The PDK used here is ASAP7 with modified .lib files: the timing, capacitance and power values were changed, while the .lef, .gds and wire RC files are unchanged. All results below are for the modified .lib, and differ from what the original PDK gives.

$ cat src/rtl/bouncing_image_source.sv
// Pixel source for the VGA driver: overlays a ROM-backed image on a flat background
// and bounces the image around the active area once per frame during vertical blanking.
module bouncing_image_source #(
  parameter int unsigned H_ACTIVE    = 640,
  parameter int unsigned V_ACTIVE    = 480,
  parameter int unsigned IMG_W       = 64,
  parameter int unsigned IMG_H       = 48,
  parameter int unsigned ADDR_W      = 12,
  parameter int unsigned STEP        = 1,
  parameter logic [7:0]  BG_COLOR    = 8'h00,
  parameter logic [7:0]  TRANSPARENT = 8'hE3
) (
  input  logic              CLK_IN,
  input  logic              RESET_N,
  input  logic [9:0]        xCoord,
  input  logic [9:0]        yCoord,
  input  logic              MOVE_EN,
  output logic [ADDR_W-1:0] rom_addr,
  input  logic [7:0]        rom_data,
  output logic [7:0]        RGB_out,
  output logic              HIT
);

  localparam int unsigned CW = 11;
  localparam int unsigned XW = $clog2(IMG_W);
  localparam logic [CW-1:0] X_MAX   = CW'(H_ACTIVE - IMG_W);
  localparam logic [CW-1:0] Y_MAX   = CW'(V_ACTIVE - IMG_H);
  localparam logic [CW-1:0] STEP_C  = CW'(STEP);
  localparam logic [CW-1:0] IMG_W_C = CW'(IMG_W);
  localparam logic [CW-1:0] IMG_H_C = CW'(IMG_H);

  // dir_*: 0 = moving towards larger coordinates, 1 = towards smaller
  logic [CW-1:0]     pos_x_q, pos_x_d, pos_y_q, pos_y_d;
  logic              dir_x_q, dir_x_d, dir_y_q, dir_y_d;
  logic              in_d1_q, in_d1_d, in_d2_q, in_d2_d;
  logic              cond_prev_q, cond_prev_d;
  logic              hit_q, hit_d;
  logic [ADDR_W-1:0] rom_addr_q, rom_addr_d;
  logic [7:0]        rgb_q, rgb_d;

  logic [CW-1:0]     x_c, y_c, rel_x_c, rel_y_c;
  logic              inside_c, cond_c, tick_c, flip_x_c, flip_y_c;

  // Image-hit test and ROM address for the incoming coordinate
  always_comb begin
    x_c      = {1'b0, xCoord};
    y_c      = {1'b0, yCoord};
    rel_x_c  = x_c - pos_x_q;
    rel_y_c  = y_c - pos_y_q;
    inside_c = (x_c >= pos_x_q) && (x_c < pos_x_q + IMG_W_C) &&
               (y_c >= pos_y_q) && (y_c < pos_y_q + IMG_H_C);
    in_d1_d  = inside_c;
    in_d2_d  = in_d1_q;
    rom_addr_d = '0;
    if (inside_c) begin
      rom_addr_d = (ADDR_W'(rel_y_c) << XW) | ADDR_W'(rel_x_c);
    end
    rgb_d = (in_d2_q && (rom_data != TRANSPARENT)) ? rom_data : BG_COLOR;
  end

  // Once-per-frame tick on the first blanking line, independent of hold length
  always_comb begin
    cond_c      = (xCoord == 10'd0) && (yCoord == 10'(V_ACTIVE));
    tick_c      = cond_c && !cond_prev_q;
    cond_prev_d = cond_c;
  end

  // Bounce motion; positions only change on a tick, which lies outside the active area
  always_comb begin
    pos_x_d  = pos_x_q;
    pos_y_d  = pos_y_q;
    dir_x_d  = dir_x_q;
    dir_y_d  = dir_y_q;
    flip_x_c = 1'b0;
    flip_y_c = 1'b0;
    hit_d    = 1'b0;
    if (tick_c && MOVE_EN) begin
      if (!dir_x_q) begin
        if (pos_x_q + STEP_C >= X_MAX) begin
          pos_x_d  = X_MAX;
          dir_x_d  = 1'b1;
          flip_x_c = 1'b1;
        end else begin
          pos_x_d = pos_x_q + STEP_C;
        end
      end else begin
        if (pos_x_q <= STEP_C) begin
          pos_x_d  = '0;
          dir_x_d  = 1'b0;
          flip_x_c = 1'b1;
        end else begin
          pos_x_d = pos_x_q - STEP_C;
        end
      end
      if (!dir_y_q) begin
        if (pos_y_q + STEP_C >= Y_MAX) begin
          pos_y_d  = Y_MAX;
          dir_y_d  = 1'b1;
          flip_y_c = 1'b1;
        end else begin
          pos_y_d = pos_y_q + STEP_C;
        end
      end else begin
        if (pos_y_q <= STEP_C) begin
          pos_y_d  = '0;
          dir_y_d  = 1'b0;
          flip_y_c = 1'b1;
        end else begin
          pos_y_d = pos_y_q - STEP_C;
        end
      end
      hit_d = flip_x_c || flip_y_c;
    end
  end

  always_ff @(posedge CLK_IN or negedge RESET_N) begin
    if (!RESET_N) begin
      pos_x_q     <= '0;
      pos_y_q     <= '0;
      dir_x_q     <= 1'b0;
      dir_y_q     <= 1'b0;
      in_d1_q     <= 1'b0;
      in_d2_q     <= 1'b0;
      cond_prev_q <= 1'b0;
      hit_q       <= 1'b0;
      rom_addr_q  <= '0;
      rgb_q       <= BG_COLOR;
    end else begin
      pos_x_q     <= pos_x_d;
      pos_y_q     <= pos_y_d;
      dir_x_q     <= dir_x_d;
      dir_y_q     <= dir_y_d;
      in_d1_q     <= in_d1_d;
      in_d2_q     <= in_d2_d;
      cond_prev_q <= cond_prev_d;
      hit_q       <= hit_d;
      rom_addr_q  <= rom_addr_d;
      rgb_q       <= rgb_d;
    end
  end

  assign rom_addr = rom_addr_q;
  assign RGB_out  = rgb_q;
  assign HIT      = hit_q;

endmodule

$ cat config.mk
export PLATFORM = asap7
export DESIGN_NAME = bouncing_image_source
export DESIGN_NICKNAME = d
export VERILOG_FILES = /design/src/rtl/bouncing_image_source.sv
export SDC_FILE = /design/constraint.sdc
export NUM_CORES = 1
export LEC_CHECK = 0
export ABC_AREA = 1
export BC_NLDM_LIB_FILES = /design/modified/asap7sc7p5t_AO_RVT_FF_nldm_211120.lib /design/modified/asap7sc7p5t_INVBUF_RVT_FF_nldm_220122.lib /design/modified/asap7sc7p5t_OA_RVT_FF_nldm_211120.lib /design/modified/asap7sc7p5t_SIMPLE_RVT_FF_nldm_211120.lib /design/modified/asap7sc7p5t_SEQ_RVT_FF_nldm_220123.lib
export CAP_MARGIN = 5
export CELL_PAD_IN_SITES_DETAIL_PLACEMENT = 0
export CELL_PAD_IN_SITES_GLOBAL_PLACEMENT = 1
export CORE_MARGIN = 0.5
export CORE_UTILIZATION = 48
export CORNER = BC
export CTS_CLUSTER_DIAMETER = 15
export DETAILED_ROUTE_END_ITERATION = 10
export DONT_BUFFER_PORTS = 1
export PLACE_DENSITY = 0.91
export SKIP_LAST_GASP = 1
export SYNTH_ARGS = -nofsm -noshare
export SYNTH_HDL_FRONTEND = slang
export SYNTH_SLANG_ARGS = --single-unit
$ cat constraint.sdc
# times in ps, capacitances in fF
create_clock -name CLK_IN -period 360 [get_ports CLK_IN]
set_input_delay 72 -clock CLK_IN [delete_from_list [all_inputs] [get_ports CLK_IN]]
set_output_delay 72 -clock CLK_IN [all_outputs]
set_load 5 [all_outputs]
$ cat asap7_excerpts/config.mk
# Some lines of asap7/config.mk
# A value set with ?= is a default, which the design's own settings replace.
export DONT_USE_CELLS          = *x1p*_ASAP7* *xp*_ASAP7*
export DONT_USE_CELLS          += SDF* ICG*
export IO_PLACER_H             ?= M4
export IO_PLACER_V             ?= M5
export MIN_ROUTING_LAYER       ?= M2
export MIN_CLK_ROUTING_LAYER   ?= M4
export MAX_ROUTING_LAYER       ?= M7
$ cat asap7_excerpts/tech.lef
# Some lines of asap7/lef/asap7_tech_1x_201209.lef
LAYER M2
  TYPE ROUTING ;
  DIRECTION HORIZONTAL ;
  WIDTH 0.018 ;
  PITCH 0.045 0.036 ;
END M2
LAYER M3
  TYPE ROUTING ;
  DIRECTION VERTICAL ;
  PITCH 0.036 ;
  WIDTH 0.018 ;
END M3
LAYER M4
  TYPE ROUTING ;
  DIRECTION HORIZONTAL ;
  PITCH 0.048 ;
  WIDTH 0.024 ;
END M4
LAYER M5
  TYPE ROUTING ;
  DIRECTION VERTICAL ;
  PITCH 0.048 ;
  WIDTH 0.024 ;
END M5
LAYER M6
  TYPE ROUTING ;
  DIRECTION HORIZONTAL ;
  PITCH 0.064 ;
  WIDTH 0.032 ;
END M6
LAYER M7
  TYPE ROUTING ;
  DIRECTION VERTICAL ;
  PITCH 0.064 ;
  WIDTH 0.032 ;
  TYPE ROUTING ;
  DIRECTION VERTICAL ;
END M7
# Some lines of asap7/lef/asap7sc7p5t_28_R_1x_220121a.lef
SITE asap7sc7p5t
  CLASS CORE ;
  SIZE 0.054 BY 0.270 ;
END asap7sc7p5t
$ cat asap7_excerpts/setRC.tcl
# Some lines of asap7/setRC.tcl
# kohm/um and fF/um, for estimates until the routed wires are extracted.
set_layer_rc -layer M2 -resistance 4.62311E-02 -capacitance 1.84542E-01
set_layer_rc -layer M3 -resistance 3.63251E-02 -capacitance 1.53955E-01
set_layer_rc -layer M4 -resistance 2.03083E-02 -capacitance 1.89434E-01
set_layer_rc -layer M5 -resistance 1.93005E-02 -capacitance 1.71593E-01
set_layer_rc -layer M6 -resistance 1.18619E-02 -capacitance 1.76146E-01
set_layer_rc -layer M7 -resistance 1.25311E-02 -capacitance 1.47030E-01
set_wire_rc -signal -resistance 3.23151E-02 -capacitance 1.73323E-01
set_wire_rc -clock -resistance 5.13971E-02 -capacitance 1.44549E-01
$ cat asap7_excerpts/modified/cells.lib
/* Modified .lib (not the original ASAP7 values) */
/* Excerpt of the modified library that the flow read. Cells: for some kinds of gate, the type with
   the most total area after synthesis. Some cells of the worst setup path after synthesis are
   included. Delay tables are given for some arcs of that path, cut to the rows and columns near its
   slews and loads. Of an arc's conditions, only those that set its delay on the path are kept.
   Further tables are examples, with their first few index points only. Units and nominal
   conditions, the same in each file, are given once. Other cells, attributes and tables are
   omitted. */
/* /design/modified/asap7sc7p5t_AO_RVT_FF_nldm_211120.lib (modified) */
library (asap7sc7p5t_AO_RVT_FF_nldm_211120) {
  delay_model : table_lookup;
  capacitive_load_unit (1,ff);
  leakage_power_unit : "1pW";
  time_unit : "1ps";
  voltage_unit : "1V";
  input_threshold_pct_fall : 50;
  input_threshold_pct_rise : 50;
  nom_voltage : 0.77;
  output_threshold_pct_fall : 50;
  output_threshold_pct_rise : 50;
  slew_lower_threshold_pct_fall : 10;
  slew_lower_threshold_pct_rise : 10;
  slew_upper_threshold_pct_fall : 90;
  slew_upper_threshold_pct_rise : 90;
  lu_table_template (delay_template_7x7_x1) {
    variable_1 : input_net_transition;
    variable_2 : total_output_net_capacitance;
  }
  power_lut_template (power_template_7x7_x1) {
    variable_1 : input_transition_time;
    variable_2 : total_output_net_capacitance;
  }
  cell (AOI21x1_ASAP7_75t_R) {
    area : 0.11664;
    leakage_power () {
      value : 74.3292;
    }
    pin (Y) {
      direction : output;
      function : "(!A1 * !B) + (!A2 * !B)";
      max_capacitance : 23.04;
      timing () {
        related_pin : "A1";
        timing_sense : negative_unate;
        timing_type : combinational;
        cell_fall (delay_template_7x7_x1) {
          index_1 ("20, 40");
          index_2 ("2.88, 5.76");
          values ( \
            "13.9294, 19.3363", \
            "17.7698, 24.6391" \
          );
        }
      }
      internal_power () {
        related_pin : "B";
        when : "(!A1 * !A2)";
        rise_power (power_template_7x7_x1) {
          index_1 ("5, 10, 20");
          index_2 ("0.36, 0.72, 1.44");
          values ( \
            "0.474208, 0.48119, 0.488446", \
            "0.466228, 0.470101, 0.476934", \
            "0.472425, 0.473811, 0.476297" \
          );
        }
      }
    }
    pin (A1) {
      direction : input;
      capacitance : 1.45055;
    }
    pin (A2) {
      direction : input;
      capacitance : 1.27503;
    }
    pin (B) {
      direction : input;
      capacitance : 1.4527;
    }
  }
}
/* /design/modified/asap7sc7p5t_INVBUF_RVT_FF_nldm_220122.lib (modified) */
library (asap7sc7p5t_INVBUF_RVT_FF_nldm_211120) {
  lu_table_template (delay_template_7x7_x1) {
    variable_1 : input_net_transition;
    variable_2 : total_output_net_capacitance;
  }
  cell (BUFx12f_ASAP7_75t_R) {
    area : 0.26244;
    pin (Y) {
      direction : output;
      function : "A";
      max_capacitance : 368.64;
      timing () {
        related_pin : "A";
        timing_sense : positive_unate;
        timing_type : combinational;
        cell_fall (delay_template_7x7_x1) {
          index_1 ("5, 10, 20");
          index_2 ("23.04, 46.08, 92.16");
          values ( \
            "21.6493, 28.3236, 40.8416", \
            "23.7308, 30.3615, 42.9317", \
            "27.623, 34.2717, 46.8344" \
          );
        }
      }
    }
    pin (A) {
      direction : input;
      capacitance : 2.5237;
    }
  }
  cell (BUFx6f_ASAP7_75t_R) {
    area : 0.1458;
    leakage_power () {
      value : 373.13;
    }
    pin (Y) {
      direction : output;
      function : "A";
      max_capacitance : 184.32;
    }
    pin (A) {
      direction : input;
      capacitance : 1.29317;
    }
  }
  cell (INVx1_ASAP7_75t_R) {
    area : 0.04374;
    leakage_power () {
      value : 31.9639;
    }
    pin (Y) {
      direction : output;
      function : "!A";
      max_capacitance : 46.08;
      timing () {
        related_pin : "A";
        timing_sense : negative_unate;
        timing_type : combinational;
        cell_rise (delay_template_7x7_x1) {
          index_1 ("5, 10, 20");
          index_2 ("0.72, 1.44, 2.88");
          values ( \
            "6.12619, 8.45559, 13.0169", \
            "7.86955, 10.4392, 14.98", \
            "10.3367, 13.75, 19.1284" \
          );
        }
      }
    }
    pin (A) {
      direction : input;
      capacitance : 0.875156;
    }
  }
}
/* /design/modified/asap7sc7p5t_OA_RVT_FF_nldm_211120.lib (modified) */
library (asap7sc7p5t_OA_RVT_FF_nldm_211120) {
  lu_table_template (delay_template_7x7_x1) {
    variable_1 : input_net_transition;
    variable_2 : total_output_net_capacitance;
  }
  cell (OAI21x1_ASAP7_75t_R) {
    area : 0.11664;
    leakage_power () {
      value : 83.3329;
    }
    pin (Y) {
      direction : output;
      function : "(!A1 * !A2) + (!B)";
      max_capacitance : 46.08;
      timing () {
        related_pin : "A2";
        timing_sense : negative_unate;
        timing_type : combinational;
        cell_fall (delay_template_7x7_x1) {
          index_1 ("10, 20, 40");
          index_2 ("0.72, 1.44");
          values ( \
            "7.67348, 9.39894", \
            "9.11846, 11.0681", \
            "11.0836, 13.4919" \
          );
        }
      }
    }
    pin (A1) {
      direction : input;
      capacitance : 1.21443;
    }
    pin (A2) {
      direction : input;
      capacitance : 1.05734;
    }
    pin (B) {
      direction : input;
      capacitance : 1.35131;
    }
  }
}
/* /design/modified/asap7sc7p5t_SIMPLE_RVT_FF_nldm_211120.lib (modified) */
library (asap7sc7p5t_SIMPLE_RVT_FF_nldm_250407) {
  lu_table_template (delay_template_7x7) {
    variable_1 : input_net_transition;
    variable_2 : total_output_net_capacitance;
  }
  power_lut_template (power_template_7x7) {
    variable_1 : input_transition_time;
    variable_2 : total_output_net_capacitance;
  }
  cell (AND2x2_ASAP7_75t_R) {
    area : 0.08748;
    cell_leakage_power : 156.276;
    leakage_power () {
      value : 156.276;
    }
    pin (Y) {
      direction : output;
      function : "(A * B)";
      max_capacitance : 92.16;
      timing () {
        related_pin : "A";
        timing_sense : positive_unate;
        timing_type : combinational;
        cell_rise (delay_template_7x7) {
          index_1 ("5, 10, 20");
          index_2 ("1.44, 2.88");
          values ( \
            "19.2043, 22.4927", \
            "20.4862, 23.7714", \
            "22.7738, 26.0765" \
          );
        }
      }
    }
    pin (A) {
      direction : input;
      capacitance : 0.808704;
    }
    pin (B) {
      direction : input;
      capacitance : 0.825126;
    }
  }
  cell (FAx1_ASAP7_75t_R) {
    area : 0.20412;
    cell_leakage_power : 231.234;
    leakage_power () {
      value : 231.234;
    }
    pin (CON) {
      direction : output;
      function : "(!A * !B) + (!A * !CI) + (!B * !CI)";
      max_capacitance : 46.08;
      timing () {
        related_pin : "CI";
        timing_sense : negative_unate;
        timing_type : combinational;
        when : "(A * !B)";
        cell_fall (delay_template_7x7) {
          index_1 ("40, 80, 160, 320");
          index_2 ("0.72, 1.44, 2.88, 5.76");
          values ( \
            "25.9967, 31.6215, 41.1323, 57.3483", \
            "32.6763, 39.9804, 52.5147, 72.7722", \
            "40.7431, 50.3516, 66.6618, 93.5105", \
            "50.2355, 62.5622, 84.0256, 119.213" \
          );
        }
      }
    }
    pin (SN) {
      direction : output;
      function : "(A * B * !CI) + (A * !B * CI) + (!A * B * CI) + (!A * !B * !CI)";
      max_capacitance : 46.08;
    }
    pin (A) {
      direction : input;
      capacitance : 2.22718;
    }
    pin (B) {
      direction : input;
      capacitance : 2.44376;
    }
    pin (CI) {
      direction : input;
      capacitance : 1.79991;
    }
  }
  cell (NAND2x1_ASAP7_75t_R) {
    area : 0.08748;
    cell_leakage_power : 73.753;
    leakage_power () {
      value : 73.753;
    }
    pin (Y) {
      direction : output;
      function : "(!A) + (!B)";
      max_capacitance : 46.08;
      timing () {
        related_pin : "A";
        timing_sense : negative_unate;
        timing_type : combinational;
        cell_rise (delay_template_7x7) {
          index_1 ("40, 80");
          index_2 ("0.72, 1.44, 2.88");
          values ( \
            "14.0186, 16.6367, 21.1477", \
            "19.233, 22.6671, 28.6085" \
          );
        }
      }
      internal_power () {
        related_pin : "B";
        rise_power (power_template_7x7) {
          index_1 ("5, 10, 20");
          index_2 ("0.72, 1.44, 2.88");
          values ( \
            "0.486905, 0.532345, 0.573921", \
            "0.444086, 0.48351, 0.529365", \
            "0.428948, 0.452533, 0.484173" \
          );
        }
      }
    }
    pin (A) {
      direction : input;
      capacitance : 1.28399;
    }
    pin (B) {
      direction : input;
      capacitance : 1.28585;
    }
  }
  cell (NOR2x1_ASAP7_75t_R) {
    area : 0.08748;
    cell_leakage_power : 59.6348;
    leakage_power () {
      value : 59.6348;
    }
    pin (Y) {
      direction : output;
      function : "(!A * !B)";
      max_capacitance : 46.08;
    }
    pin (A) {
      direction : input;
      capacitance : 1.1657;
    }
    pin (B) {
      direction : input;
      capacitance : 1.18148;
    }
  }
  cell (NOR2x2_ASAP7_75t_R) {
    area : 0.1458;
    pin (Y) {
      direction : output;
      function : "(!A * !B)";
      max_capacitance : 92.16;
      timing () {
        related_pin : "B";
        timing_sense : negative_unate;
        timing_type : combinational;
        cell_rise (delay_template_7x7) {
          index_1 ("20, 40, 80");
          index_2 ("1.44, 2.88");
          values ( \
            "11.109, 14.4457", \
            "13.9708, 18.2962", \
            "17.712, 23.4059" \
          );
        }
      }
    }
    pin (A) {
      direction : input;
      capacitance : 2.25589;
    }
    pin (B) {
      direction : input;
      capacitance : 2.38244;
    }
  }
  cell (OR4x1_ASAP7_75t_R) {
    area : 0.10206;
    cell_leakage_power : 71.0217;
    leakage_power () {
      value : 71.0217;
    }
    pin (Y) {
      direction : output;
      function : "(A) + (B) + (C) + (D)";
      max_capacitance : 46.08;
      timing () {
        related_pin : "A";
        timing_sense : positive_unate;
        timing_type : combinational;
        cell_rise (delay_template_7x7) {
          index_1 ("5, 10, 20");
          index_2 ("0.72, 1.44");
          values ( \
            "8.05528, 9.71848", \
            "9.20624, 10.8714", \
            "10.7928, 12.4912" \
          );
        }
      }
    }
    pin (A) {
      direction : input;
      capacitance : 0.735762;
    }
    pin (B) {
      direction : input;
      capacitance : 0.687282;
    }
    pin (C) {
      direction : input;
      capacitance : 0.685814;
    }
    pin (D) {
      direction : input;
      capacitance : 0.706096;
    }
  }
  cell (TIEHIx1_ASAP7_75t_R) {
    area : 0.04374;
    cell_leakage_power : 1.427;
    leakage_power () {
      value : 1.427;
    }
    pin (H) {
      direction : output;
      function : "1";
    }
  }
  cell (XOR2x2_ASAP7_75t_R) {
    area : 0.16038;
    cell_leakage_power : 244.466;
    leakage_power () {
      value : 244.466;
    }
    pin (Y) {
      direction : output;
      function : "(A * !B) + (!A * B)";
      max_capacitance : 92.16;
      timing () {
        related_pin : "A";
        timing_sense : non_unate;
        timing_type : combinational;
        cell_rise (delay_template_7x7) {
          index_1 ("5, 10");
          index_2 ("1.44, 2.88, 5.76");
          values ( \
            "22.0626, 24.5318, 28.7351", \
            "23.4641, 25.9372, 30.1397" \
          );
        }
      }
    }
    pin (A) {
      direction : input;
      capacitance : 1.20495;
    }
    pin (B) {
      direction : input;
      capacitance : 1.30891;
    }
  }
}
/* /design/modified/asap7sc7p5t_SEQ_RVT_FF_nldm_220123.lib (modified) */
library (asap7sc7p5t_SEQ_RVT_FF_nldm_220123) {
  lu_table_template (delay_template_7x7) {
    variable_1 : input_net_transition;
    variable_2 : total_output_net_capacitance;
  }
  power_lut_template (passive_power_template_7x1) {
    variable_1 : input_transition_time;
  }
  cell (DFFASRHQNx1_ASAP7_75t_R) {
    area : 0.37908;
    leakage_power () {
      value : 211.645;
    }
    pin (QN) {
      direction : output;
      function : "IQN";
      max_capacitance : 46.08;
      timing () {
        related_pin : "CLK";
        timing_sense : non_unate;
        timing_type : rising_edge;
        cell_fall (delay_template_7x7) {
          index_1 ("5, 10, 20");
          index_2 ("5.76, 11.52, 23.04");
          values ( \
            "71.0513, 90.6264, 125.57", \
            "72.9854, 92.5597, 127.473", \
            "76.5198, 96.0907, 130.997" \
          );
        }
      }
    }
    pin (CLK) {
      direction : input;
      capacitance : 0.639003;
      internal_power () {
        when : "(!D * !RESETN * !SETN * !QN)";
        rise_power (passive_power_template_7x1) {
          index_1 ("5, 10");
          values ( \
            "0.451575, 0.445041" \
          );
        }
      }
    }
    pin (D) {
      direction : input;
      capacitance : 0.791755;
    }
    pin (RESETN) {
      direction : input;
      capacitance : 1.01969;
    }
    pin (SETN) {
      direction : input;
      capacitance : 1.47886;
    }
    ff (IQN,IQNN) {
      clear : "!SETN";
      clocked_on : "CLK";
      next_state : "!D";
      preset : "!RESETN";
    }
  }
}
The following results are with the modified .lib, not the original.
# After elaboration in Yosys (flattened, before gate mapping)
# Cells that the tools add are included.
# totals
reg_bits	48
input_bits	31
output_inout_bits	21
elab_cells	60
# classes
addsub	8
n_lt_le_gt_ge	8
n_eq_ne	2
mux	21
n_bitwise	1
reduce_logical	10
# op_table
op	count
two-way mux 11 bit	6
adder 11 x 1 -> 11 bit (second input constant)	2
>= comparator 10 x 11 -> 1 bit	2
less-or-equal comparator 11 x 1 -> 1 bit (second input constant)	2
less-than comparator 10 x 11 -> 1 bit	2
subtractor 11 x 1 -> 11 bit (second input constant)	2
two-way mux 1 bit	13
two-way mux 12 bit	1
bitwise OR 12 x 11 -> 12 bit	1
adder 11 x 6 -> 11 bit (second input constant)	1
adder 11 x 7 -> 11 bit (second input constant)	1
>= comparator 11 x 10 -> 1 bit (second input constant)	1
>= comparator 11 x 9 -> 1 bit (second input constant)	1
subtractor 10 x 11 -> 11 bit	1
== test 10 x 9 -> 1 bit (second input constant)	1
zero test 10 bit	1
two-way mux 8 bit	1
!= test 8 bit (second input constant)	1
logical AND 1 bit	7
subtractor 6 bit	1
zero test 1 bit	1
logical OR 1 bit	1

# Logic depth before layout (Yosys ltp)
# logic_depth
ltp_word	7
ltp_mapped	12
ltp_nobuf	10

# Worst setup path after synthesis
# OpenSTA, ideal clock, no wires.
# synth_path
path_type	reg2reg
start	reg pos_x_q[1]
end	reg rom_addr_q[10] (netlist: rom_addr[10])
setup_time_ps	19.1
arrival_time_ps	309.6
required_ps	340.9
path_slack_ps	31.3
stages_incl_launch_ff	11
path_buffers	1
synth_period_minus_slack_ps	328.7
cell_sequence	DFFASRHQNx1 -> FAx1 -> FAx1 -> NAND2x1 -> AOI21x1 -> AOI21x1 -> OAI21x1 -> AOI21x1 -> NAND3x2 -> BUFx12f -> NOR2x2
# synth_between
elab_chain_len	6
elab_cells_between_ends	9
classes_between	2 x add/sub; 2 x order compare; 1 x mux; 1 x bitwise; 3 x reduce/logical
# synth_lines
item	line	rtl
start, declared	33	logic [CW-1:0] pos_x_q, pos_x_d, pos_y_q, pos_y_d;
start signal, assigned	129	pos_x_q <= pos_x_d;
adder 11 x 7 -> 11 bit	50	inside_c = (x_c >= pos_x_q) && (x_c < pos_x_q + IMG_W_C) &&
less-than comparator 10 x 11 -> 1 bit	50	
logical AND 1 bit (2 in series)	50	
logical AND 1 bit	51	(y_c >= pos_y_q) && (y_c < pos_y_q + IMG_H_C);
two-way mux 12 bit (*)	55	if (inside_c) begin
via rom_addr_d[10]	38	logic [ADDR_W-1:0] rom_addr_q, rom_addr_d;
end signal, assigned	137	rom_addr_q <= rom_addr_d;
end, declared	38	
# The timed path passes the listed nets; every way through them passes the cells marked *.
# A chain may end at the register's enable or synchronous reset.

# Final worst setup path
# layout_path
start	reg pos_y_q[2]
end	reg rom_addr_q[0] (netlist: rom_addr[0])
# layout_between
elab_chain_len	4
elab_cells_between_ends	6
classes_between	1 x add/sub; 2 x order compare; 1 x mux; 2 x reduce/logical
# layout_lines
item	line	rtl
start, declared	33	
start signal, assigned	130	pos_y_q <= pos_y_d;
adder 11 x 6 -> 11 bit / >= comparator 10 x 11 -> 1 bit (equally long branches)	51	
less-than comparator 10 x 11 -> 1 bit / logical AND 1 bit (equally long branches)	51, 50	
logical AND 1 bit (*)	51	
two-way mux 12 bit (*)	55	
via rom_addr_d[0]	38	
# Marked as above.

# Cells and area after synthesis, for the excerpt's cell types
# synth_cell_usage
lib_cell	count	area_um2
DFFASRHQNx1	48	18.196
NAND2x1	84	7.348
AOI21x1	50	5.832
XOR2x2	31	4.972
NOR2x1	56	4.899
OAI21x1	36	4.199
INVx1	82	3.587
NOR2x2	18	2.624
OR4x1	19	1.939
BUFx6f	10	1.458
FAx1	5	1.021
BUFx12f	3	0.787
AND2x2	7	0.612
TIEHIx1	1	0.044
types not in the excerpt (23)	121	13.443
all cells	571	70.961

# Slew, load and delay along the worst setup path after synthesis
# OpenSTA, ideal clock, no wires.
# synth_launch
path_type	reg2reg
launch_clock_arrival_ps	0.0
# synth_path_arcs
lib_cell	pins	edge_in_out	input_transition_ps	fanout	load_fF	arc_delay_ps
DFFASRHQNx1	CLK to QN	rise to fall	0.0	5	7.62	75.4
FAx1	B to CON	fall to rise	61.7	2	3.25	60.6
FAx1	CI to CON	rise to fall	81.8	2	2.55	50.0
NAND2x1	A to Y	fall to rise	65.7	1	1.43	20.5
AOI21x1	A1 to Y	rise to fall	22.2	4	5.00	18.5
AOI21x1	A2 to Y	fall to rise	26.5	1	1.06	11.5
OAI21x1	A2 to Y	rise to fall	13.6	1	1.28	9.6
AOI21x1	A2 to Y	fall to rise	13.9	1	3.11	14.6
NAND3x2	C to Y	rise to fall	22.2	4	6.06	12.0
BUFx12f	A to Y	fall to fall	18.5	10	23.91	27.3
NOR2x2	B to Y	fall to rise	20.1	1	0.79	9.6
# synth_capture
arrival_time_ps	309.6
required_ps	340.9
path_slack_ps	31.3

The following results are with the modified .lib, not the original.
==> metrics.md <==
| Metric | Value |
|---|---|
| Hold Crit Class | `in -> reg` |
| Routed Antenna Nets | `0` |
| Die width | `around 13 um` |
| Initial Utilization | `between 40% and 50%` |
| # nets final | `between 600 and 700` |
| Synth async-reset ratio | `100%` |
| Register area share after synthesis | `25.6%` |
| Total track usage | `9.35%` |
| Fin Setup TNS | `0 ps` |
| Outcome | `finished, final reports clean` |
| Starting DRT DRC Count | `a little over 100` |
| Slowest stage delay, CP | `74 ps` |
| Total power | `approximately 0.0004 W` |
| Ratio of cells with drive above 1 in the final layout | `20.3%` |
| Primary FF master, synth | `DFFASRHQNx1` |
| Most common cell in the synthesized netlist | `NAND2x1` |
| WS Path Type | `reg -> reg` |
| Htree depth | `2` |
| YS warnings | `1` |
| Row count | `44` |
| Yosys reg bits | `48` |
| Pleak | `49.0 nW` |
| Port-buffer cells | `0` |
| Final setup violation count | `0` |
| Avg WL per Cell | `1.80 um` |
| Hold_ws | `between 7 and 8 ps` |
| First-pass GRT wire length | `2100 um` |
| FILL cells | `746` |
| Area grow syn2layout | `4.27%` |
| Synth top area share | `25.6%` |
| CP endpoint | `rom_addr[0]$_DFF_PN0_` |
| Via Count | `4602` |
| DRC | `0` |
| Non-filler cells, final | `approximately 700` |
| RSZ-0062 raised after global routing | `false` |
| Grt ovf | `0` |
| Mapped cell area | `about 71 um^2` |
| Core area | `144 um^2` |
| Placed Cells incl. Taps | `between 600 and 700` |
| Die Ht | `13.2 um` |
| Num CTS Buffers | `5` |
| Min-Delay Startpoint | `rom_data[1]` |
| Final hold vios | `0` |
| Crit path time final | `319 ps` |
| Post-synth top area cell | `DFFASRHQNx1` |
| CTS Sinks | `48` |
| Clock Pin Slew Worst Setup and Hold Paths | `29 ps` |
| DR vias/cell | `6.62` |
| Ant. Diodes | `0` |
| FF-to-FF End | `rom_addr[0]$_DFF_PN0_` |
| Crit path top cell by count | `NAND3x1` |
| Die area | `173 um^2` |
| Period utilization | `between 80% and 90%` |
| CP required | `between 400 and 500 ps` |
| Hold Crit Depth | `2` |
| DPL Wire Length | `between 1000 and 1500 um` |
| Slowest CP cell | `DFFASRHQNx1` |
| Setup crit start | `pos_y_q[2]$_DFFE_PN0P_` |
| Dpl cell area | `73.0 um^2` |
| Synth cell types | `37` |
| I/O pins | `52` |
| Top post-synthesis cells by count | `84 x NAND2x1, 82 x INVx1, 56 x NOR2x1` |
| Crit-path max FO | `13` |
| Pre-Repair DR Iteration Count | `4` |
| MaxCap Viol Count | `0` |
| Max_slew headroom | `22.5%` |
| Placer Congestion | `0.580` |
| Synth top area cells | `DFFASRHQNx1 26%, NAND2x1 10%, AOI21x1 8.2%, XOR2x2 7.0%, NOR2x1 6.9%` |
| Max VDD drop | `around 2.5 mV` |
| Worst Setup End Kind | `flip-flop` |
| Largest net degree at the start of global routing | `49` |
| Syn_area_per_cell | `0.124 um^2` |
| Max Fclk | `about 3100 MHz` |
| RR Startpoint | `pos_y_q[2]$_DFFE_PN0P_` |
| Critical-path cell list | `INVx1, FAx1, NAND3x1, NAND3x1, AOI21x1, OAI21x1, NAND2x2, NAND3x2, NOR2x1` |
| CP arrival | `362 ps` |
| PwrDens | `5510 mW/mm^2` |
| FF-to-FF path depth | `9` |
| Gate Count Post-Synth | `571` |
| CTS tree | `done` |
| Final Skew | `~3.9 ps` |
| CTS Buffer Depth | `2` |
| Final Cell Area | `74.0 um^2` |
| R2R Setup Slk | `41 ps` |
| Vias in the first global route | `4328` |
| Clk Latency, worst-skew pair | `60 ps` |
| Final Max Tran Viols | `0` |
| Root Buffer | `BUFx4` |
| Startpoint Class | `flip-flop` |
| Routed WL | `1250 um` |
| Worst-Margin Slew | `248 ps` |
[cell usage in the layout, fill, tap and decap left out, types with 7 or more instances in the layout]
cell / synthesis / final
AO21x1: 13 / 13
INVx1: 82 / 82
AND2x2: 7 / 7
NAND3x1: 18 / 18
XOR2x2: 31 / 31
TIEHIx1: 1 / 48
INVx2: 8 / 8
AOI21x1: 50 / 50
NOR2x2: 18 / 18
OR2x2: 15 / 15
OAI21x1: 36 / 36
NAND2x1: 84 / 84
BUFx3: 10 / 13
OA21x2: 8 / 8
DFFASRHQNx1: 48 / 48
OR4x1: 19 / 19
NOR2x1: 56 / 56
[metal layers]
layer / global-route usage [%] / vias up / routed length [um]
M1: - / 1811 / -
M2: 21.2 / 2525 / 456
M3: 19.1 / 238 / 645
M4: 3.26 / 28 / 123
M5: 1.78 / 0 / 26
M6: 0 / 0 / 0
M7: 0 / - / 0
[cell type report]
type | instances | area, um^2 | share of cell area, %
tap | 88 | 2.57 | 3.47
inverter | 95 | 4.45 | 6.01
tie | 48 | 2.10 | 2.84
sequential | 48 | 18.2 | 24.6
multi-input combinational | 396 | 44.5 | 60.2
clock buffer | 6 | 0.948 | 1.28
timing repair buffer | 14 | 1.21 | 1.64
[sequential cells by signal, indices dropped and copies added (netlist names)]
signal,cells
dir_x_q,1
cond_prev_q,1
pos_x_q,11
rom_addr,12
pos_y_q,11
RGB_out,8
HIT,1
in_d2_q,1
dir_y_q,1
in_d1_q,1
[worst max-delay path, delay by kind of cell, from the launching register on]
kind,cells,cell delay (ps)
and+or+nand+nor,5,97
buffers and inverters,1,41
DFF,1,74
adders and majority gates,1,59
AOI/OAI and AO/OA,2,23
[through the flow]
stage                     util (%)  setup WS (ps)
after floorplan                  -           31.3
after global placement        50.8           39.2
after detailed placement      50.8           35.7
after CTS                     51.5           42.5
after global routing          51.5           28.7
final                         51.5           41.4
[what timing repair did]
| action | CTS | global route |
|---|---|---|
| hold buffers | 1 | 0 |
| endpoints found under the hold margin | 48 | 0 |
| setup buffers | 0 | 0 |
| gates resized for setup | 0 | 0 |
[report_power, final]
part	switching, W	total (W)	internal, W
clock	0.0000760	0.000164	0.0000884
combinational	0.0000443	0.0000765	0.0000322
sequential	0.000000552	0.000167	0.000167
total	0.000121	0.000408	0.000287
[logic make-up (layout without fill, tap and decap cells)]
family                   after synthesis  after routing  share of synthesized area [%]
AO/OA/AOI/OAI                        118            118                           19.3
XOR/XNOR                              34             34                           7.68
adder cells (fa/ha/maj)                6              6                           1.62
buffers and inverters                126            115                           11.5
flip-flops                            48             48                           25.6
other                                  1             48                         0.0616
AND/OR/NAND/NOR                      238            238                           34.2
[worst min path at each step]
stage,endpoint
after detailed placement,in_d2_q$_DFF_PN0_
final,RGB_out[1]$_DFF_PN0_
after global routing,RGB_out[0]$_DFF_PN0_
after CTS,RGB_out[1]$_DFF_PN0_
after floorplan,in_d2_q$_DFF_PN0_
after global placement,in_d2_q$_DFF_PN0_
Note: power is estimated with default switching activity, not from simulation.
